`src/rtl/door_idol_tracker.sv`:
```
// Door/idol object tracker: reveal, open, exit and collect sequencing for one placed object.
// Optional build macro DOOR_BLINK_EN: blink the open door every 8 frames.
module door_idol_tracker #(
    parameter int unsigned EXIT_FRAMES = 30
) (
    input  logic        clk,
    input  logic        resetN,
    input  logic        game_on,
    input  logic        startOfFrame,
    input  logic [10:0] topLeftX,
    input  logic [10:0] topLeftY,
    input  logic        bitMap_sel,
    input  logic        explosion_hit,
    input  logic        player_hit,
    input  logic [3:0]  enemies_left,
    output logic        object_visible,
    output logic        door_open,
    output logic        idol_collected,
    output logic        level_done,
    output logic [2:0]  state_dbg
);

    // state     | meaning
    // IDLE      | no level running
    // HIDDEN    | placed, waiting for an explosion to uncover it
    // REVEALED  | visible; door waits for enemies cleared, idol waits for pickup
    // OPEN      | door open, player may walk through
    // EXITING   | exit animation, counting frames
    // COLLECTED | idol taken, hidden until the level ends
    typedef enum logic [2:0] {
        IDLE      = 3'd0,
        HIDDEN    = 3'd1,
        REVEALED  = 3'd2,
        OPEN      = 3'd3,
        EXITING   = 3'd4,
        COLLECTED = 3'd5
    } state_t;

    localparam logic [5:0] EXIT_TC = 6'(EXIT_FRAMES);

    state_t      state_q, state_d;
    logic [10:0] x_q, y_q;
    logic        sel_q;
    logic [5:0]  cnt_q, cnt_d, cnt_inc;
    logic        vis_q, vis_d;
    logic        door_q, door_d;
    logic        idol_q, idol_d;
    logic        done_q, done_d;
    logic        coord_change;
    logic        exit_done;
    logic        idol_take;
    logic        open_vis;

    assign coord_change = (topLeftX != x_q) || (topLeftY != y_q) || (bitMap_sel != sel_q);
    assign cnt_inc      = cnt_q + 6'd1;

    // Coordinate copies track the inputs every cycle, so entering HIDDEN never sees a stale mismatch.
    always_ff @(posedge clk or negedge resetN) begin
        if (!resetN) begin
            state_q <= IDLE;
            cnt_q   <= '0;
            x_q     <= '0;
            y_q     <= '0;
            sel_q   <= 1'b0;
            vis_q   <= 1'b0;
            door_q  <= 1'b0;
            idol_q  <= 1'b0;
            done_q  <= 1'b0;
        end else begin
            state_q <= state_d;
            cnt_q   <= cnt_d;
            x_q     <= topLeftX;
            y_q     <= topLeftY;
            sel_q   <= bitMap_sel;
            vis_q   <= vis_d;
            door_q  <= door_d;
            idol_q  <= idol_d;
            done_q  <= done_d;
        end
    end

    always_comb begin
        state_d   = state_q;
        cnt_d     = cnt_q;
        exit_done = 1'b0;
        idol_take = 1'b0;
        if (state_q != IDLE && !game_on) begin
            state_d = IDLE;
            cnt_d   = '0;
        end else if (state_q != IDLE && coord_change) begin
            state_d = HIDDEN;
            cnt_d   = '0;
        end else begin
            case (state_q)
                IDLE: begin
                    if (game_on) begin
                        state_d = HIDDEN;
                        cnt_d   = '0;
                    end
                end
                HIDDEN: begin
                    if (explosion_hit) state_d = REVEALED;
                end
                REVEALED: begin
                    if (sel_q) begin
                        if (player_hit) begin
                            state_d   = COLLECTED;
                            idol_take = 1'b1;
                        end
                    end else if (enemies_left == 4'd0) begin
                        state_d = OPEN;
                    end
                end
                OPEN: begin
                    // Player reaching the door wins over a same-cycle enemy spawn.
                    if (player_hit) begin
                        state_d = EXITING;
                        cnt_d   = '0;
                    end else if (enemies_left != 4'd0) begin
                        state_d = REVEALED;
                    end
                end
                EXITING: begin
                    if (startOfFrame) begin
                        if (cnt_inc == EXIT_TC) begin
                            state_d   = IDLE;
                            cnt_d     = '0;
                            exit_done = 1'b1;
                        end else begin
                            cnt_d = cnt_inc;
                        end
                    end
                end
                COLLECTED: begin
                    state_d = COLLECTED;
                end
                default: begin
                    state_d = IDLE;
                    cnt_d   = '0;
                end
            endcase
        end
    end

`ifdef DOOR_BLINK_EN
    logic [2:0] blink_cnt_q, blink_cnt_d;
    logic       blink_q, blink_d;

    always_ff @(posedge clk or negedge resetN) begin
        if (!resetN) begin
            blink_cnt_q <= '0;
            blink_q     <= 1'b0;
        end else begin
            blink_cnt_q <= blink_cnt_d;
            blink_q     <= blink_d;
        end
    end

    always_comb begin
        blink_cnt_d = blink_cnt_q;
        blink_d     = blink_q;
        if (state_d == OPEN && state_q != OPEN) begin
            blink_cnt_d = '0;
            blink_d     = 1'b1;
        end else if (state_q == OPEN && startOfFrame) begin
            blink_cnt_d = blink_cnt_q + 3'd1;
            if (blink_cnt_q == 3'd7) blink_d = ~blink_q;
        end
    end

    assign open_vis = blink_d;
`else
    assign open_vis = 1'b1;
`endif

    always_comb begin
        vis_d  = 1'b0;
        door_d = 1'b0;
        idol_d = idol_take;
        done_d = exit_done;
        case (state_d)
            REVEALED: vis_d = 1'b1;
            OPEN: begin
                vis_d  = open_vis;
                door_d = 1'b1;
            end
            EXITING: vis_d = 1'b1;
            default: vis_d = 1'b0;
        endcase
    end

    assign object_visible = vis_q;
    assign door_open      = door_q;
    assign idol_collected = idol_q;
    assign level_done     = done_q;
    assign state_dbg      = state_q;

endmodule
```
`config.mk`:
```
export PLATFORM = asap7
export DESIGN_NAME = door_idol_tracker
export DESIGN_NICKNAME = d
export VERILOG_FILES = /design/src/rtl/door_idol_tracker.sv
export SDC_FILE = /design/constraint.sdc
export NUM_CORES = 1
export LEC_CHECK = 0
export ABC_AREA = 1
export BUFFER_PORTS_ARGS = -buffer_cell BUFx2_ASAP7_75t_R
export CAP_MARGIN = 20
export CORE_ASPECT_RATIO = 0.8
export CORE_MARGIN = 1.5
export CORE_UTILIZATION = 61
export CORNER = WC
export CTS_CLUSTER_SIZE = 24
export DETAILED_ROUTE_END_ITERATION = 16
export HOLD_SLACK_MARGIN = 6.0
export PLACE_DENSITY = 0.9
export RECOVER_POWER = 25
export SLEW_MARGIN = 20
export SYNTH_ARGS = -nofsm -noshare
export SYNTH_HDL_FRONTEND = slang
export SYNTH_SLANG_ARGS = --single-unit
```
`constraint.sdc`:
```
# times in ps, capacitances in fF
create_clock -name clk -period 1280 [get_ports clk]
set_input_delay 192 -clock clk [delete_from_list [all_inputs] [get_ports clk]]
set_output_delay 192 -clock clk [all_outputs]
set_load 2 [all_outputs]
```
`asap7_excerpts/config.mk`:
```
# Some lines of asap7/config.mk
# The design's config.mk overrides what is set with ?=.
export DONT_USE_CELLS          = *x1p*_ASAP7* *xp*_ASAP7*
export DONT_USE_CELLS          += SDF* ICG*
export MIN_ROUTING_LAYER       ?= M2
export MIN_CLK_ROUTING_LAYER   ?= M4
export MAX_ROUTING_LAYER       ?= M7
```
`asap7_excerpts/tech.lef`:
```
# Some lines of asap7/lef/asap7_tech_1x_201209.lef
LAYER M1
  TYPE ROUTING ;
  DIRECTION VERTICAL ;
  PITCH 0.036 ;
  WIDTH 0.018 ;
END M1
LAYER M2
  TYPE ROUTING ;
  DIRECTION HORIZONTAL ;
  WIDTH 0.018 ;
  PITCH 0.045 0.036 ;
END M2
LAYER M3
  TYPE ROUTING ;
  DIRECTION VERTICAL ;
  PITCH 0.036 ;
  WIDTH 0.018 ;
END M3
LAYER M4
  TYPE ROUTING ;
  DIRECTION HORIZONTAL ;
  PITCH 0.048 ;
  WIDTH 0.024 ;
END M4
LAYER M5
  TYPE ROUTING ;
  DIRECTION VERTICAL ;
  PITCH 0.048 ;
  WIDTH 0.024 ;
END M5
LAYER M6
  TYPE ROUTING ;
  DIRECTION HORIZONTAL ;
  PITCH 0.064 ;
  WIDTH 0.032 ;
END M6
LAYER M7
  TYPE ROUTING ;
  DIRECTION VERTICAL ;
  PITCH 0.064 ;
  WIDTH 0.032 ;
  TYPE ROUTING ;
  DIRECTION VERTICAL ;
END M7
# Some lines of asap7/lef/asap7sc7p5t_28_R_1x_220121a.lef
SITE asap7sc7p5t
  CLASS CORE ;
  SIZE 0.054 BY 0.270 ;
END asap7sc7p5t
```
`asap7_excerpts/setRC.tcl`:
```
# Some lines of asap7/setRC.tcl
# Resistance in kohm and capacitance in fF, per um of wire. Final timing uses extracted values instead.
set_layer_rc -layer M2 -resistance 4.62311E-02 -capacitance 1.84542E-01
set_layer_rc -layer M3 -resistance 3.63251E-02 -capacitance 1.53955E-01
set_layer_rc -layer M4 -resistance 2.03083E-02 -capacitance 1.89434E-01
set_layer_rc -layer M5 -resistance 1.93005E-02 -capacitance 1.71593E-01
set_layer_rc -layer M6 -resistance 1.18619E-02 -capacitance 1.76146E-01
set_layer_rc -layer M7 -resistance 1.25311E-02 -capacitance 1.47030E-01
set_wire_rc -signal -resistance 3.23151E-02 -capacitance 1.73323E-01
set_wire_rc -clock -resistance 5.13971E-02 -capacitance 1.44549E-01
```
`asap7_excerpts/cells.lib`:
```
/* Excerpt of the cell library that the flow read, with its values unchanged. Cells: for some kinds
   of gate, the type with the most total area after synthesis of run 1. Some cells of the worst
   setup path after synthesis of run 1 are included. Delay tables are given for some arcs of that
   path. All files have the units and conditions of the first. Everything else is left out. */
/* asap7/lib/NLDM/asap7sc7p5t_AO_RVT_SS_nldm_211120.lib.gz */
library (asap7sc7p5t_AO_RVT_SS_nldm_211120) {
  delay_model : table_lookup;
  capacitive_load_unit (1,ff);
  leakage_power_unit : "1pW";
  time_unit : "1ps";
  voltage_unit : "1V";
  input_threshold_pct_fall : 50;
  input_threshold_pct_rise : 50;
  nom_temperature : 100;
  nom_voltage : 0.63;
  output_threshold_pct_fall : 50;
  output_threshold_pct_rise : 50;
  slew_lower_threshold_pct_fall : 10;
  slew_lower_threshold_pct_rise : 10;
  slew_upper_threshold_pct_fall : 90;
  slew_upper_threshold_pct_rise : 90;
  operating_conditions (PVT_0P63V_100C) {
    process : 1;
    temperature : 100;
    voltage : 0.63;
  }
  lu_table_template (delay_template_7x7_x1) {
    variable_1 : input_net_transition;
    variable_2 : total_output_net_capacitance;
  }
  cell (AOI21x1_ASAP7_75t_R) {
    area : 0.11664;
    pin (Y) {
      direction : output;
      function : "(!A1 * !B) + (!A2 * !B)";
      timing () {
        related_pin : "A2";
        timing_sense : negative_unate;
        timing_type : combinational;
        cell_fall (delay_template_7x7_x1) {
          index_1 ("5, 10, 20, 40, 80, 160, 320");
          index_2 ("0.36, 0.72, 1.44, 2.88, 5.76, 11.52, 23.04");
          values ( \
            "9.17228, 10.7989, 14.006, 20.3367, 32.9258, 58.0341, 108.189", \
            "10.5141, 12.1533, 15.3691, 21.7282, 34.3128, 59.4333, 109.574", \
            "12.8582, 14.7071, 18.0327, 24.4116, 37.0325, 62.1217, 112.219", \
            "16.4604, 18.6395, 22.541, 29.6529, 42.3561, 67.3066, 117.723", \
            "21.5378, 24.4208, 29.4276, 37.9724, 52.5828, 78.2096, 128.611", \
            "28.1903, 32.1549, 38.9554, 50.2978, 68.5591, 98.1396, 150.36", \
            "37.0893, 42.5144, 51.7831, 67.3349, 91.6053, 128.979, 189.995" \
          );
        }
      }
    }
    pin (A1) {
      direction : input;
      capacitance : 1.02945;
      rise_capacitance : 1.02081;
      fall_capacitance : 1.02945;
    }
    pin (A2) {
      direction : input;
      capacitance : 0.885352;
      rise_capacitance : 0.885352;
      fall_capacitance : 0.883103;
    }
    pin (B) {
      direction : input;
      capacitance : 1.06635;
      rise_capacitance : 1.06635;
      fall_capacitance : 1.06424;
    }
  }
}
/* asap7/lib/NLDM/asap7sc7p5t_SEQ_RVT_SS_nldm_220123.lib */
library (asap7sc7p5t_SEQ_RVT_SS_nldm_220123) {
  cell (DFFASRHQNx1_ASAP7_75t_R) {
    area : 0.37908;
    leakage_power () {
      value : 4004.39;
    }
    pin (QN) {
      direction : output;
      function : "IQN";
    }
    pin (CLK) {
      direction : input;
      capacitance : 0.433982;
      rise_capacitance : 0.433982;
      fall_capacitance : 0.433396;
    }
    pin (D) {
      direction : input;
      capacitance : 0.527811;
      rise_capacitance : 0.527811;
      fall_capacitance : 0.521693;
    }
    pin (RESETN) {
      direction : input;
      capacitance : 0.704025;
      rise_capacitance : 0.704025;
      fall_capacitance : 0.701066;
    }
    pin (SETN) {
      direction : input;
      capacitance : 1.02641;
      rise_capacitance : 1.02641;
      fall_capacitance : 1.0259;
    }
    ff (IQN,IQNN) {
      clear : "!SETN";
      clocked_on : "CLK";
      next_state : "!D";
      preset : "!RESETN";
    }
  }
}
/* asap7/lib/NLDM/asap7sc7p5t_SIMPLE_RVT_SS_nldm_211120.lib.gz */
library (asap7sc7p5t_SIMPLE_RVT_SS_nldm_211120) {
  lu_table_template (delay_template_7x7_x1) {
    variable_1 : input_net_transition;
    variable_2 : total_output_net_capacitance;
  }
  cell (NAND3x2_ASAP7_75t_R) {
    area : 0.2916;
    pin (Y) {
      direction : output;
      function : "(!A) + (!B) + (!C)";
      timing () {
        related_pin : "B";
        timing_sense : negative_unate;
        timing_type : combinational;
        cell_rise (delay_template_7x7_x1) {
          index_1 ("5, 10, 20, 40, 80, 160, 320");
          index_2 ("1.44, 2.88, 5.76, 11.52, 23.04, 46.08, 92.16");
          values ( \
            "18.2366, 23.0944, 32.6103, 51.3661, 88.4778, 162.693, 310.964", \
            "19.8381, 24.7408, 34.3078, 53.1227, 90.3288, 164.455, 312.751", \
            "23.1316, 28.1018, 37.749, 56.4426, 93.7133, 167.827, 316.14", \
            "30.3091, 35.4245, 44.7999, 63.8473, 100.914, 175.268, 323.544", \
            "40.782, 47.8488, 59.6118, 78.7595, 115.672, 189.942, 338.494", \
            "55.6548, 65.2852, 81.3634, 106.662, 146.362, 220.835, 368.223", \
            "77.7282, 90.4209, 111.927, 146.682, 200.712, 282.045, 429.446" \
          );
        }
      }
    }
    pin (A) {
      direction : input;
      capacitance : 2.46724;
      rise_capacitance : 2.46419;
      fall_capacitance : 2.46724;
    }
    pin (B) {
      direction : input;
      capacitance : 2.40927;
      rise_capacitance : 2.40927;
      fall_capacitance : 2.32231;
    }
    pin (C) {
      direction : input;
      capacitance : 2.20627;
      rise_capacitance : 2.20627;
      fall_capacitance : 2.10353;
    }
  }
  cell (NOR2x1_ASAP7_75t_R) {
    area : 0.08748;
    leakage_power () {
      value : 1352.53;
    }
    pin (Y) {
      direction : output;
      function : "(!A * !B)";
      timing () {
        related_pin : "A";
        timing_sense : negative_unate;
        timing_type : combinational;
        cell_fall (delay_template_7x7_x1) {
          index_1 ("5, 10, 20, 40, 80, 160, 320");
          index_2 ("0.72, 1.44, 2.88, 5.76, 11.52, 23.04, 46.08");
          values ( \
            "12.0386, 15.6286, 22.8026, 36.8278, 64.767, 120.513, 231.886", \
            "13.7228, 17.4208, 24.5666, 38.6405, 66.4963, 122.243, 233.643", \
            "17.4058, 21.118, 28.2535, 42.3532, 70.3399, 125.952, 237.205", \
            "23.6587, 28.3449, 35.9602, 49.8647, 77.89, 133.478, 244.721", \
            "32.5823, 38.8807, 49.1963, 65.5221, 93.3472, 148.663, 259.699", \
            "45.3184, 54.0087, 68.5181, 90.6727, 124.382, 180.645, 290.304", \
            "63.9678, 75.7201, 95.4401, 126.185, 173.026, 242.659, 353.637" \
          );
        }
      }
    }
    pin (A) {
      direction : input;
      capacitance : 0.940205;
      rise_capacitance : 0.913092;
      fall_capacitance : 0.940205;
    }
    pin (B) {
      direction : input;
      capacitance : 0.955654;
      rise_capacitance : 0.955654;
      fall_capacitance : 0.953931;
    }
  }
  cell (XNOR2x1_ASAP7_75t_R) {
    area : 0.17496;
    leakage_power () {
      value : 3323.63;
    }
    pin (Y) {
      direction : output;
      function : "(A * B) + (!A * !B)";
    }
    pin (A) {
      direction : input;
      capacitance : 1.3931;
      rise_capacitance : 1.38115;
      fall_capacitance : 1.3931;
    }
    pin (B) {
      direction : input;
      capacitance : 1.40192;
      rise_capacitance : 1.39616;
      fall_capacitance : 1.40192;
    }
  }
}
```
Word-level counts from Yosys, hierarchy flattened
Index checks and enable logic that the tools add are counted.
{"block": "classes", "n_addsub": 1, "n_eq_ne": 16, "muxes": 31, "n_reduce_logical": 12}
{"op": "$mux W6", "n": 6}
{"op": "$mux W3", "n": 11}
{"op": "$pmux W6 S4", "n": 1}
{"op": "$ne A11 B11 Y1", "n": 2}
{"op": "$pmux W3 S6", "n": 1}
{"op": "$eq A3 B2 Y1 const B", "n": 4}
{"op": "$mux W1", "n": 12}
{"op": "$ne A4 B4 Y1 const B", "n": 3}
{"op": "$eq A3 B3 Y1 const B", "n": 3}
{"op": "$add A6 B1 Y6 const B", "n": 1}
{"op": "$eq A6 B5 Y1 const B", "n": 1}
{"op": "$reduce_or A3 Y1", "n": 2}
{"op": "$logic_not A4 Y1", "n": 1}
{"op": "$reduce_and A4 Y1", "n": 1}
{"op": "$reduce_bool A4 Y1", "n": 1}
{"op": "$eq A3 B1 Y1 const B", "n": 1}
{"op": "$logic_not A3 Y1", "n": 1}
{"op": "$ne A3 B1 Y1 const B", "n": 1}
{"op": "$reduce_bool A3 Y1", "n": 1}
{"op": "$logic_and A1 B1 Y1", "n": 2}
{"op": "$logic_or A1 B1 Y1", "n": 2}
{"op": "$logic_not A1 Y1", "n": 1}
{"op": "$ne A1 B1 Y1", "n": 1}
{"block": "word_totals", "register_bits": 36, "inputBits": 33, "out_inout_bits": 7, "elab_cells": 69}

Depth between registers and ports, before layout
Gate-level depths: netlist of run 1.
{"block": "logic_depth", "word_depth": 10, "mapped_depth": 9, "mapped_depth_nobuf": 9}

Least setup slack after synthesis of run 1
No wires, ideal clock.
{"block": "synth_timing", "path_kind": "input port to flip-flop", "startpoint": "input topLeftY[8]", "endpoint": "register cnt_q[0]", "setup_time_ps": 37.7, "arrival_time_ps": 468.9, "t_required_ps": 1242.3, "setup_slack_ps": 773.3, "path_stages": 9, "n_path_buf": 0, "path_cell_list": "XNOR2x1 > NOR2x1 > NAND2x2 > NOR2x2 > NAND3x2 > AOI21x1 > INVx3 > NAND2x2 > OAI21x1"}
{"block": "synth_between", "elab_chain_cells": 6, "elab_cells_between_ends": 11, "cone_classes": "5 x eq/ne; 2 x mux; 4 x reduce/logical"}
{"element": "start: declaration", "line": "11", "source": "input logic [10:0] topLeftY,"}
{"element": "$ne A11 B11 Y1 *", "line": "54", "source": "assign coord_change = (topLeftX != x_q) || (topLeftY != y_q) || (bitMap_sel != sel_q);"}
{"element": "$logic_or A1 B1 Y1 * (2 in series)", "line": "54"}
{"element": "$logic_and A1 B1 Y1 *", "line": "90", "source": "end else if (state_q != IDLE && coord_change) begin"}
{"element": "$ne A4 B4 Y1 (no line), or another cell as far along"}
{"element": "$reduce_and A4 Y1 (no line) or $mux W6 (tied branches)"}
{"element": "end signal: assignment", "line": "71", "source": "cnt_q <= cnt_d;"}
{"element": "end: declaration", "line": "44", "source": "logic [5:0] cnt_q, cnt_d, cnt_inc;"}
Every way passes the cells marked *; elsewhere a longest branch is shown, timed or not.
A chain may end at the register's enable or synchronous reset.

Worst setup path in the final report of run 1
{"block": "layout_timing", "startpoint": "register state_q[2] (netlist: state_dbg[2])", "endpoint": "output state_dbg[2]"}
{"element": "start: declaration", "line": "41", "source": "state_t state_q, state_d;"}
{"element": "start signal: assignment", "line": "70", "source": "state_q <= state_d;"}
{"element": "end: declaration", "line": "20", "source": "output logic [2:0] state_dbg"}
No word-level cell between the ends.

The excerpt's cells in the synthesized netlist of run 1
{"cell_type": "DFFASRHQNx1", "n": 36, "total_area_um2": 13.647}
{"cell_type": "XNOR2x1", "n": 23, "total_area_um2": 4.024}
{"cell_type": "NOR2x1", "n": 25, "total_area_um2": 2.187}
{"cell_type": "AOI21x1", "n": 4, "total_area_um2": 0.467}
{"cell_type": "NAND3x2", "n": 1, "total_area_um2": 0.292}
{"cell_type": "types not in the excerpt (23)", "n": 112, "total_area_um2": 10.862}
{"cell_type": "total", "n": 201, "total_area_um2": 31.478}

Worst setup path after synthesis of run 1, arc by arc
No wires, ideal clock.
{"block": "synth_launch", "path_kind": "input port to flip-flop", "port_arrival_ps": 192.0}
{"cell_type": "XNOR2x1", "arc": "A -> Y", "edge_in_out": "rise -> rise", "input_slew_ps": 0.0, "load_cap_fF": 0.91, "cell_delay_ps": 26.9}
{"cell_type": "NOR2x1", "arc": "A -> Y", "edge_in_out": "rise -> fall", "input_slew_ps": 30.9, "load_cap_fF": 2.62, "cell_delay_ps": 31.1}
{"cell_type": "NAND2x2", "arc": "A -> Y", "edge_in_out": "fall -> rise", "input_slew_ps": 36.5, "load_cap_fF": 1.76, "cell_delay_ps": 26.9}
{"cell_type": "NOR2x2", "arc": "A -> Y", "edge_in_out": "rise -> fall", "input_slew_ps": 28.5, "load_cap_fF": 2.32, "cell_delay_ps": 22.5}
{"cell_type": "NAND3x2", "arc": "B -> Y", "edge_in_out": "fall -> rise", "input_slew_ps": 22.8, "load_cap_fF": 5.86, "cell_delay_ps": 39.1}
{"cell_type": "AOI21x1", "arc": "A2 -> Y", "edge_in_out": "rise -> fall", "input_slew_ps": 61.7, "load_cap_fF": 7.75, "cell_delay_ps": 56.7}
{"cell_type": "INVx3", "arc": "A -> Y", "edge_in_out": "fall -> rise", "input_slew_ps": 82.8, "load_cap_fF": 1.79, "cell_delay_ps": 23.8}
{"cell_type": "NAND2x2", "arc": "A -> Y", "edge_in_out": "rise -> fall", "input_slew_ps": 29.6, "load_cap_fF": 6.11, "cell_delay_ps": 27.6}
{"cell_type": "OAI21x1", "arc": "A1 -> Y", "edge_in_out": "fall -> rise", "input_slew_ps": 35.7, "load_cap_fF": 0.53, "cell_delay_ps": 22.3}
{"block": "synth_capture", "arrival_time_ps": 468.9, "t_required_ps": 1242.3, "setup_slack_ps": 773.3}

==> results.toml, run 1 <==
[run_status]
status = "finished clean"

[critical_path]
critPathRequiredTime_ps = 1088
arrival_ps = 289
cp-end-kind = "output pin"
crit_type = "register to output pin"
start_kind = "register"
crit_fanout = 7

[min_path]
hold_path_class = "register to register"

[place]
portBuffers = 39
dp.cells = 320
dpl_cell_area_um2 = 37.0
place_ws_ps = 721
place.gp.congestion = 0.556
detailed_place_hpwl_um = 437

[detailed_routing]
drt_iter0_drc = 27
finalWirelength_um = 504
ant_nets = 0
wl_per_cell_um = 1.54
firstDrtPassIters = 3
m2_length_um = 165
routed-wl-m4_um = 70
dr_wl_m3_um = 243
vias = 1876
vias_per_cell = 5.72
drc = 0

[sta]
fin_ws_ps = 799
rsz0062_at_grt = "no"
finalMaxSlewViolations = 0
fin_skew_ps = 6.45
final.setup.tns_ps = 0
fmaxAchievable_mhz = 2080
period_minus_slack_ps = 481
fin_crit_sh_pct = 37.6
holdWs_ps = 105
worst_pin_slew_ps = 234
setup_viol = 0
hold_viol = 0
slew_headroom_pct = 27.0

[clocking]
post_cts_resized = 0
cts.path.max_buffers = 2
cts.sinks = 36
cts_tree = "built"
cts_root_buf = "BUFx2"
cts_setup_buffers = 0
clkLatencyLatePin_ps = 76
cts-buffers-inserted = 5
ctsHoldBuffers = 0
cts_htree_levels = 2
clk_pin_slew_worst_paths_ps = 47

[logic_synthesis]
yosysUniqueCellTypes = 28
seq_area_frac_synth_pct = 43.4
ys_warn_count = 1
syn_area_um2 = 31.5
netlist_instances = 201
avgSynthCellArea_um2 = 0.157
synth-seq-cells = 36

[die]
die-area_um2 = 104
num_rows = 23
die_x_um = 11.0
core-area_um2 = 49.6
die_y_um = 9.43
ios = 40
start_util_pct = 63.4

[run]
drv_cap = 0

[finish]
design_area_um2 = 37.7
final_nets = 314
area_delta_synth_final_pct = 19.9
diodes = 0
fin_cells = 328
n_fill_cell = 248
drive_gt1_share_pct = 27.7
final_util_pct = 76.0

[global_route]
grt_pass1_vias = 1877
grtUsageTotal_pct = 6.31
gr-total-overflow = 0
grt_max_degree = 37
grt_pass1_wl_um = 836

[power]
p_leak_nw = 344
power_mw = 0.0652
p_per_area_mw_per_mm2 = 1730
ir_worst_vdd_mv = 0.874
## flip-flops by register name (all words and copies together), names as in the netlist
name and count:
idol_collected 1, object_visible 1, sel_q 1, state_dbg 3, level_done 1, door_open 1
cnt_q 6, x_q 11, y_q 11
## cells in the final DEF (no fill, tap or decap), types with 4 or more instances in the layout
cell type,n
TIEHIx1,36
XNOR2x1,23
NAND2x1,15
AOI21x1,4
NAND2x2,7
OAI21x1,14
DFFASRHQNx1,36
NOR2x1,25
BUFx2,46
NOR2x2,8
INVx1,22
NAND3x1,4
AND3x1,10
AO21x1,6
## report_power, final
| part | switching, mW | leakage, nW | internal, mW |
|---|---|---|---|
| Clock | 0.00783 | 9.90 | 0.00634 |
| Sequential | 0.00213 | 81.9 | 0.0216 |
| Combinational | 0.0167 | 252 | 0.0103 |
| Total | 0.0266 | 344 | 0.0383 |
## layer usage
metal | up-vias | track usage (%) | share of wire (%)
M1 | 714 | - | -
M2 | 997 | 13.1 | 33
M3 | 142 | 12.6 | 48
M4 | 23 | 2.58 | 14
M5 | 0 | 2.67 | 4.8
M6 | 0 | 0 | 0
M7 | - | 0 | 0
## cell families after synthesis
kind of cell	count (synthesis)	synth area share [%]
buffers and inverters	30	5.23
AOI/OAI and AO/OA	25	8.66
other	1	0.139
and+or+nand+nor	83	28.3
DFF	36	43.4
xor gates and xnor gates	26	14.3
## Yosys cell counts
cell type	n	area, um2
BUFx6f	1	0.146
NOR2x2	8	1.17
NAND2x1	15	1.31
AOI21x1	4	0.467
OA21x2	1	0.102
INVx4	2	0.175
NOR3x1	1	0.160
AND3x1	10	0.875
AND3x4	1	0.204
TIEHIx1	1	0.0437
OR3x1	3	0.262
INVx3	1	0.0729
DFFASRHQNx1	36	13.6
OR4x1	2	0.204
OAI21x1	14	1.63
AO21x1	6	0.525
NAND2x2	7	1.02
XNOR2x1	23	4.02
NOR2x1	25	2.19
NAND3x2	1	0.292
XOR2x2	3	0.481
AND2x2	3	0.262
NAND3x1	4	0.642
INVx2	3	0.175
AND5x1	1	0.117
INVx1	22	0.962
AND4x1	2	0.204
INVx6	1	0.117
## worst max-delay path: stages, from the launching register on
cell and delay, ps:
DFFASRHQNx1 148, INVx6 25, BUFx2 39
## final timing paths
check	from	end	slack, ps	cells past startpoint
max	state_dbg[2]	state_dbg[2]	799	2
min in group asynchronous	resetN	x_q[1]	151	1
max reg2reg	state_dbg[2]	cnt_q[1]	831	8
min reg2reg	cnt_q[4]	cnt_q[4]	105	3
min	cnt_q[4]	cnt_q[4]	105	3
max in group asynchronous	resetN	state_dbg[2]	1071	1
## cell type report
class	count	area [um2]	area share [%]
Multi-Input combinational cell	134	16.1	42.8
Sequential cell	36	13.6	36.2
Timing Repair Buffer	39	2.84	7.53
Tie cell	36	1.57	4.17
Inverter	29	1.50	3.98
Tap cell	46	1.34	3.55
Clock buffer	8	0.685	1.82
Note: power is estimated with default switching activity, not from simulation.
==> run 2: changes to the inputs <==
--- a/config.mk
+++ b/config.mk
@@ -5,17 +5,17 @@
 export SDC_FILE = /design/constraint.sdc
 export NUM_CORES = 1
 export LEC_CHECK = 0
-export ABC_AREA = 1
+export ABC_AREA = 0
 export BUFFER_PORTS_ARGS = -buffer_cell BUFx2_ASAP7_75t_R
 export CAP_MARGIN = 20
 export CORE_ASPECT_RATIO = 0.8
 export CORE_MARGIN = 1.5
-export CORE_UTILIZATION = 61
+export CORE_UTILIZATION = 51
 export CORNER = WC
 export CTS_CLUSTER_SIZE = 24
 export DETAILED_ROUTE_END_ITERATION = 16
 export HOLD_SLACK_MARGIN = 6.0
-export PLACE_DENSITY = 0.9
+export PLACE_DENSITY = 0.82
 export RECOVER_POWER = 25
 export SLEW_MARGIN = 20
 export SYNTH_ARGS = -nofsm -noshare
==> constraint.sdc (replaced) <==
# times in ps, capacitances in fF
create_clock -name clk -period 435 [get_ports clk]
set_input_delay 65.25 -clock clk [delete_from_list [all_inputs] [get_ports clk]]
set_output_delay 65.25 -clock clk [all_outputs]
set_load 2 [all_outputs]
==> run 2 against run 1 <==
Net effect: the flow now finishes with violations (setup timing); final cell count is 6.7% higher; synthesized area fell by 11%; wire length increased by 13%; utilization decreased by 3.6 points; flip-flop and latch count unchanged; global-route usage rose by 0.12 points; critical path depth grew 4; first-iteration DRC count is 100% higher; non-clock buffer count rose by 55.
==> results.toml, run 2 <==
[run_status]
status = "finished with violations"
violations = "setup timing"

[sta]
fin_ws_ps = -8.54
worst_pin_slew_ps = 114
slew_headroom_pct = 64.4
finalMaxSlewViolations = 0
holdWs_ps = 10.6
fin_skew_ps = 8.37
setup_viol = 2
period_minus_slack_ps = 444
fmaxAchievable_mhz = 2250
hold_viol = 0
rsz0062_at_grt = "yes"
fin_crit_sh_pct = 102

[detailed_routing]
finalWirelength_um = 569
drt_iter0_drc = 55
ant_nets = 0
wl_per_cell_um = 1.63
drc = 0
firstDrtPassIters = 2
vias = 2071
vias_per_cell = 5.92

[logic_synthesis]
synth_common_cells = "DFFASRHQNx1 (36), INVx1 (17), XNOR2x1 (12)"
yosysTopAreaCellShare_pct = 48.5
synth-seq-cells = 36
netlist_instances = 169
seq_area_frac_synth_pct = 48.5
ys_warn_count = 1
yosysMostFrequentCell = "DFFASRHQNx1"
yosys-top-cells-area = "DFFASRHQNx1 (48%), XNOR2x1 (7.5%), INVx1 (2.6%), XOR2x1 (2.5%), XOR2x2 (2.3%)"
ys.flop_type = "DFFASRHQNx1"
synth_area_leader_cell = "DFFASRHQNx1"
syn_area_um2 = 28.2
avgSynthCellArea_um2 = 0.167
yosysUniqueCellTypes = 33
synthArstFlopShare_pct = 100

[clocking]
cts-buffers-inserted = 5
cts_root_buf = "BUFx2"
clk_pin_slew_worst_paths_ps = 54
clkLatencyLatePin_ps = 80
cts_htree_levels = 2
cts.sinks = 36
cts_tree = "built"
cts.path.max_buffers = 2

[power]
ir_worst_vdd_mv = 0.922
p_per_area_mw_per_mm2 = 3570
p_leak_nw = 368
power_mw = 0.138

[place]
dp.cells = 297
place_ws_ps = -11.9
detailed_place_hpwl_um = 392
portBuffers = 39
place.gp.congestion = 0.514

[critical_path]
arrival_ps = 495
reg2regPathDepth = 6
crit_fanout = 7
critPathRequiredTime_ps = 486
cp-end-kind = "register"
crit_type = "register to register"
start_kind = "register"

[finish]
fin_cells = 350
layout_commonest_cell = "BUFx2"
final_util_pct = 72.4
area_delta_synth_final_pct = 37.6
top_regs = "x_q (11), y_q (11), cnt_q (6)"
final_nets = 334
mostFrequentLayoutCells = "BUFx2 (99), DFFASRHQNx1 (36), TIEHIx1 (36), INVx1 (17), XNOR2x1 (12)"
drive_gt1_share_pct = 48.3
diodes = 0

[global_route]
grt_max_degree = 37
gr-total-overflow = 0
grt_pass1_vias = 1909
grt_pass1_wl_um = 877
grtUsageTotal_pct = 6.43

[die]
num_rows = 24
die-area_um2 = 109
start_util_pct = 52.6
ios = 40
die_y_um = 9.65
die_x_um = 11.3
core-area_um2 = 53.5

[min_path]
hold_path_class = "input port to register"
min_path_cells = 2

[run]
drv_cap = 0
==> run 2: cell count changes in the layout (fill, tap and decap cells not counted), sizes merged, moves of 8 or more <==
| cell | delta |
|---|---|
| BUF | +54 |
| NOR2 | -26 |
| NAND2 | -15 |
| OAI21 | -14 |
| INV | -8 |
| XNOR2 | -8 |
==> run 2: critical path, stage by stage (launching register included) <==
cell	delay, ps
DFFASRHQNx1	105
XOR2x1	44
AND4x1	54
AND5x2	59
AND5x2	66
AND5x1	62
OR3x2	26
==> run 2: metrics by stage <==
step                area, um2  setup TNS [ps]
floorplan                29.7               0
global placement         34.2           -11.2
detailed placement       34.2           -22.8
CTS                      37.1           -14.4
global route             38.8           -51.3
finish                   38.8           -16.5
==> run 2: path summary, 6_finish.rpt <==
path,slack [ps],end,startpoint
worst max-delay path,-9,cnt_q[3],sel_q
worst min-delay path,11,y_q[0],topLeftY[0]
worst max register to register,-9,cnt_q[3],sel_q
worst min register to register,118,cnt_q[5],cnt_q[5]
max in group asynchronous,299,cnt_q[1],resetN
min in group asynchronous,24,x_q[9],resetN
==> run 2: logic make-up (layout without fill, tap and decap cells) <==
group	count (synthesis)	in the layout	share of synthesized area [%]
simple gates	58	59	21.0
flops	36	36	48.5
compound gates	26	26	11.1
buf+inv	25	122	5.28
xor+xnor	23	23	13.9
other cells	1	36	0.155
==> run 2: final cells by class <==
type                            count  area, um2
Fill cell                         267       14.8
Timing Repair Buffer               94       6.93
Clock buffer                        7      0.612
Sequential cell                    36       13.6
Multi-Input combinational cell    108       13.6
Clock inverter                      1     0.0875
Inverter                           20      0.948
Tap cell                           48       1.40
Tie cell                           36       1.57
==> run 2: per-layer routing <==
layer  GRT usage, %  wire length, um
M7                0                0
M5             2.25               26
M3             12.9              288
M4             3.63               58
M2             12.7              195
M6                0                0
==> run 2: repair_timing <==
item | in CTS | in global routing
resized for setup | 4 | 0
setup endpoints to repair | 6 | 6
setup buffers | 0 | 1
gates cloned | 1 | 0
hold buffers | 22 | 19
pin swaps | 9 | 6
endpoints found under the hold margin | 18 | 27
==> run 2: report_power, final <==
group	switching [mW]	total [mW]	internal, mW
Combinational	0.0165	0.0346	0.0178
Clock	0.0257	0.0436	0.0179
Sequential	0.00212	0.0600	0.0578
==> run 3: changes to the inputs <==
--- a/config.mk
+++ b/config.mk
@@ -6,16 +6,16 @@
 export NUM_CORES = 1
 export LEC_CHECK = 0
 export ABC_AREA = 0
-export BUFFER_PORTS_ARGS = -buffer_cell BUFx2_ASAP7_75t_R
 export CAP_MARGIN = 20
 export CORE_ASPECT_RATIO = 0.8
 export CORE_MARGIN = 1.5
-export CORE_UTILIZATION = 51
+export CORE_UTILIZATION = 56
 export CORNER = WC
 export CTS_CLUSTER_SIZE = 24
 export DETAILED_ROUTE_END_ITERATION = 16
+export DONT_BUFFER_PORTS = 1
 export HOLD_SLACK_MARGIN = 6.0
-export PLACE_DENSITY = 0.82
+export PLACE_DENSITY = 0.81
 export RECOVER_POWER = 25
 export SLEW_MARGIN = 20
 export SYNTH_ARGS = -nofsm -noshare
==> run 3 against run 2 <==
Net effect: the flow still finishes with violations (setup timing); flip-flop and latch count is the same; first-iteration DRC count shrank 56%; die area shrank 6.4%; final cell count shrank 4.0%; via count shrank 0.72%; non-clock buffer count shrank 11; critical endpoint unchanged; highest routed layer unchanged.
==> results.toml, run 3 (synthesized netlist as in run 2, its figures left out) <==
[critical_path]
path_delay_family = "simple AND/OR/NAND/NOR gates"
worst_r2r_endpoint = "cnt_q[3]"
cp-end-kind = "register"
arrival_ps = 496
cp_num_buf_inv = 0
crit_path_end = "cnt_q[3]"
crit_chain = "XNOR2x1 -> OR4x1 -> NOR2x2 -> AND5x2 -> AND5x1 -> OR3x2"
crit_type = "register to register"
critPathRequiredTime_ps = 483
reg2reg_slack_ps = -13
reg2regPathDepth = 6
crit_fanout = 7
cp.depth = 6
crit_slowest_cell = "DFFASRHQNx1"
crit_start = "x_q[9]"
r2r-start = "x_q[9]"
start_kind = "register"
crit_path_max_incr_delay_ps = 105

[die]
core-area_um2 = 49.0
num_rows = 23
die_y_um = 9.34
ios = 40
die-area_um2 = 102
die_x_um = 10.9
start_util_pct = 57.5

[clocking]
cts_setup_buffers = 0
clkLatencyLatePin_ps = 77
cts-buffers-inserted = 5
clk_pin_slew_worst_paths_ps = 48
cts_root_buf = "BUFx2"
cts.sinks = 36
cts_tree = "built"
cts_htree_levels = 2
cts.path.max_buffers = 2

[detailed_routing]
routed-wl-m4_um = 77
dr_wl_m3_um = 294
finalWirelength_um = 596
drc = 0
drt_iter0_drc = 24
vias = 2056
wl_per_cell_um = 1.77
ant_nets = 0
m2_length_um = 197
firstDrtPassIters = 4
vias_per_cell = 6.12

[global_route]
grt_max_degree = 37
grt_pass1_wl_um = 890
grtUsageTotal_pct = 6.69
use_m2_pct = 13.8
gr-total-overflow = 0
grt_pass1_vias = 1906
top_usage_layer = "M2"
gr-usage-m4_pct = 3.45
grt_use_m3_pct = 13.3

[finish]
seq_area_um2 = 13.6
diodes = 0
drive_gt1_share_pct = 46.2
design_area_um2 = 37.8
area_delta_synth_final_pct = 34.2
mostFrequentLayoutCells = "BUFx2 (88), DFFASRHQNx1 (36), TIEHIx1 (36), INVx1 (17), XNOR2x1 (12)"
layout_commonest_cell = "BUFx2"
top_regs = "x_q (11), y_q (11), cnt_q (6)"
multiInputGateArea_um2 = 13.6
n_fill_cell = 203
final_nets = 323

[sta]
rsz0062_at_grt = "yes"
fin_ws_ps = -12.7
fin_crit_sh_pct = 103
period_minus_slack_ps = 448
hold_viol = 0
worst_pin_slew_ps = 112
slew_headroom_pct = 65.1
setup_viol = 2
fmaxAchievable_mhz = 2230
fin_skew_ps = 7.61
holdWs_ps = 12.3
finalMaxSlewViolations = 0

[place]
dpl_cell_area_um2 = 31.0
portBuffers = 0
place.gp.congestion = 0.534
detailed_place_hpwl_um = 362

[power]
p_int_mw = 0.0933
ir_worst_vdd_mv = 1.51
combinationalPowerShare_pct = 23.6
seq_power_share_pct = 44.9
p_switching_mw = 0.0401
p_clk_share_pct = 31.5
p_leak_nw = 348
p_per_area_mw_per_mm2 = 3540
power.share.switching_pct = 30.0

[run]
drv_cap = 0

[min_path]
hold_start = "startOfFrame"
hold_path_class = "input port to register"

[run_status]
status = "finished with violations"
violations = "setup timing"
run 3: worst min-delay path by stage:
stage | cells past startpoint | end
5_1_grt | 2 | level_done
3_5_place_dp | 0 | x_q[9]
4_1_cts | 2 | y_q[8]
2_1_floorplan | 0 | cnt_q[0]
3_3_place_gp | 0 | x_q[5]
6_report | 2 | level_done
run 3: per-stage QoR:
stage                     instances  util [%]  setup TNS, ps  worst slack (ps)  power [mW]
after floorplan                 204         -              0             0.430      0.0803
after global placement          252      63.3          -13.1             -6.72      0.0815
after detailed placement        252      63.3          -24.5             -12.4      0.0817
after CTS                       316      73.2          -59.0             -11.2       0.130
after global routing            336      77.2          -42.7             -18.3       0.138
final                           336      77.2          -23.9             -12.7       0.134
run 3: cell type report:
cell class	count	area share, %
Clock buffer	7	1.70
Multi-Input combinational cell	108	35.9
Timing Repair Buffer	83	16.1
Tie cell	36	4.17
Sequential cell	36	36.1
Inverter	20	2.51
Tap cell	46	3.55
run 3: metal layers:
metal | vias to the layer above | share of wire (%)
M1 | 761 | -
M2 | 1119 | 33
M3 | 148 | 49
M4 | 28 | 13
M5 | 0 | 4.5
M6 | 0 | 0
M7 | - | 0
run 3: power groups by stage:
stage / registers, mW / clock network (mW) / logic (mW)
6_report: 0.0601 / 0.0421 / 0.0316
5_1_grt: 0.0603 / 0.0445 / 0.0330
4_1_cts: 0.0601 / 0.0423 / 0.0281
3_5_place_dp: 0.0618 / 0 / 0.0199
3_3_place_gp: 0.0617 / 0 / 0.0199
2_1_floorplan: 0.0612 / 0 / 0.0191
run 3: timing repair:
action / 4_1_cts / 5_1_grt
gates cloned: 1 / 0
endpoints found under the hold margin: 62 / 26
pin swaps: 7 / 2
endpoints found under the setup margin: 6 / 6
gates resized for setup: 0 / 4
hold buffers: 56 / 18
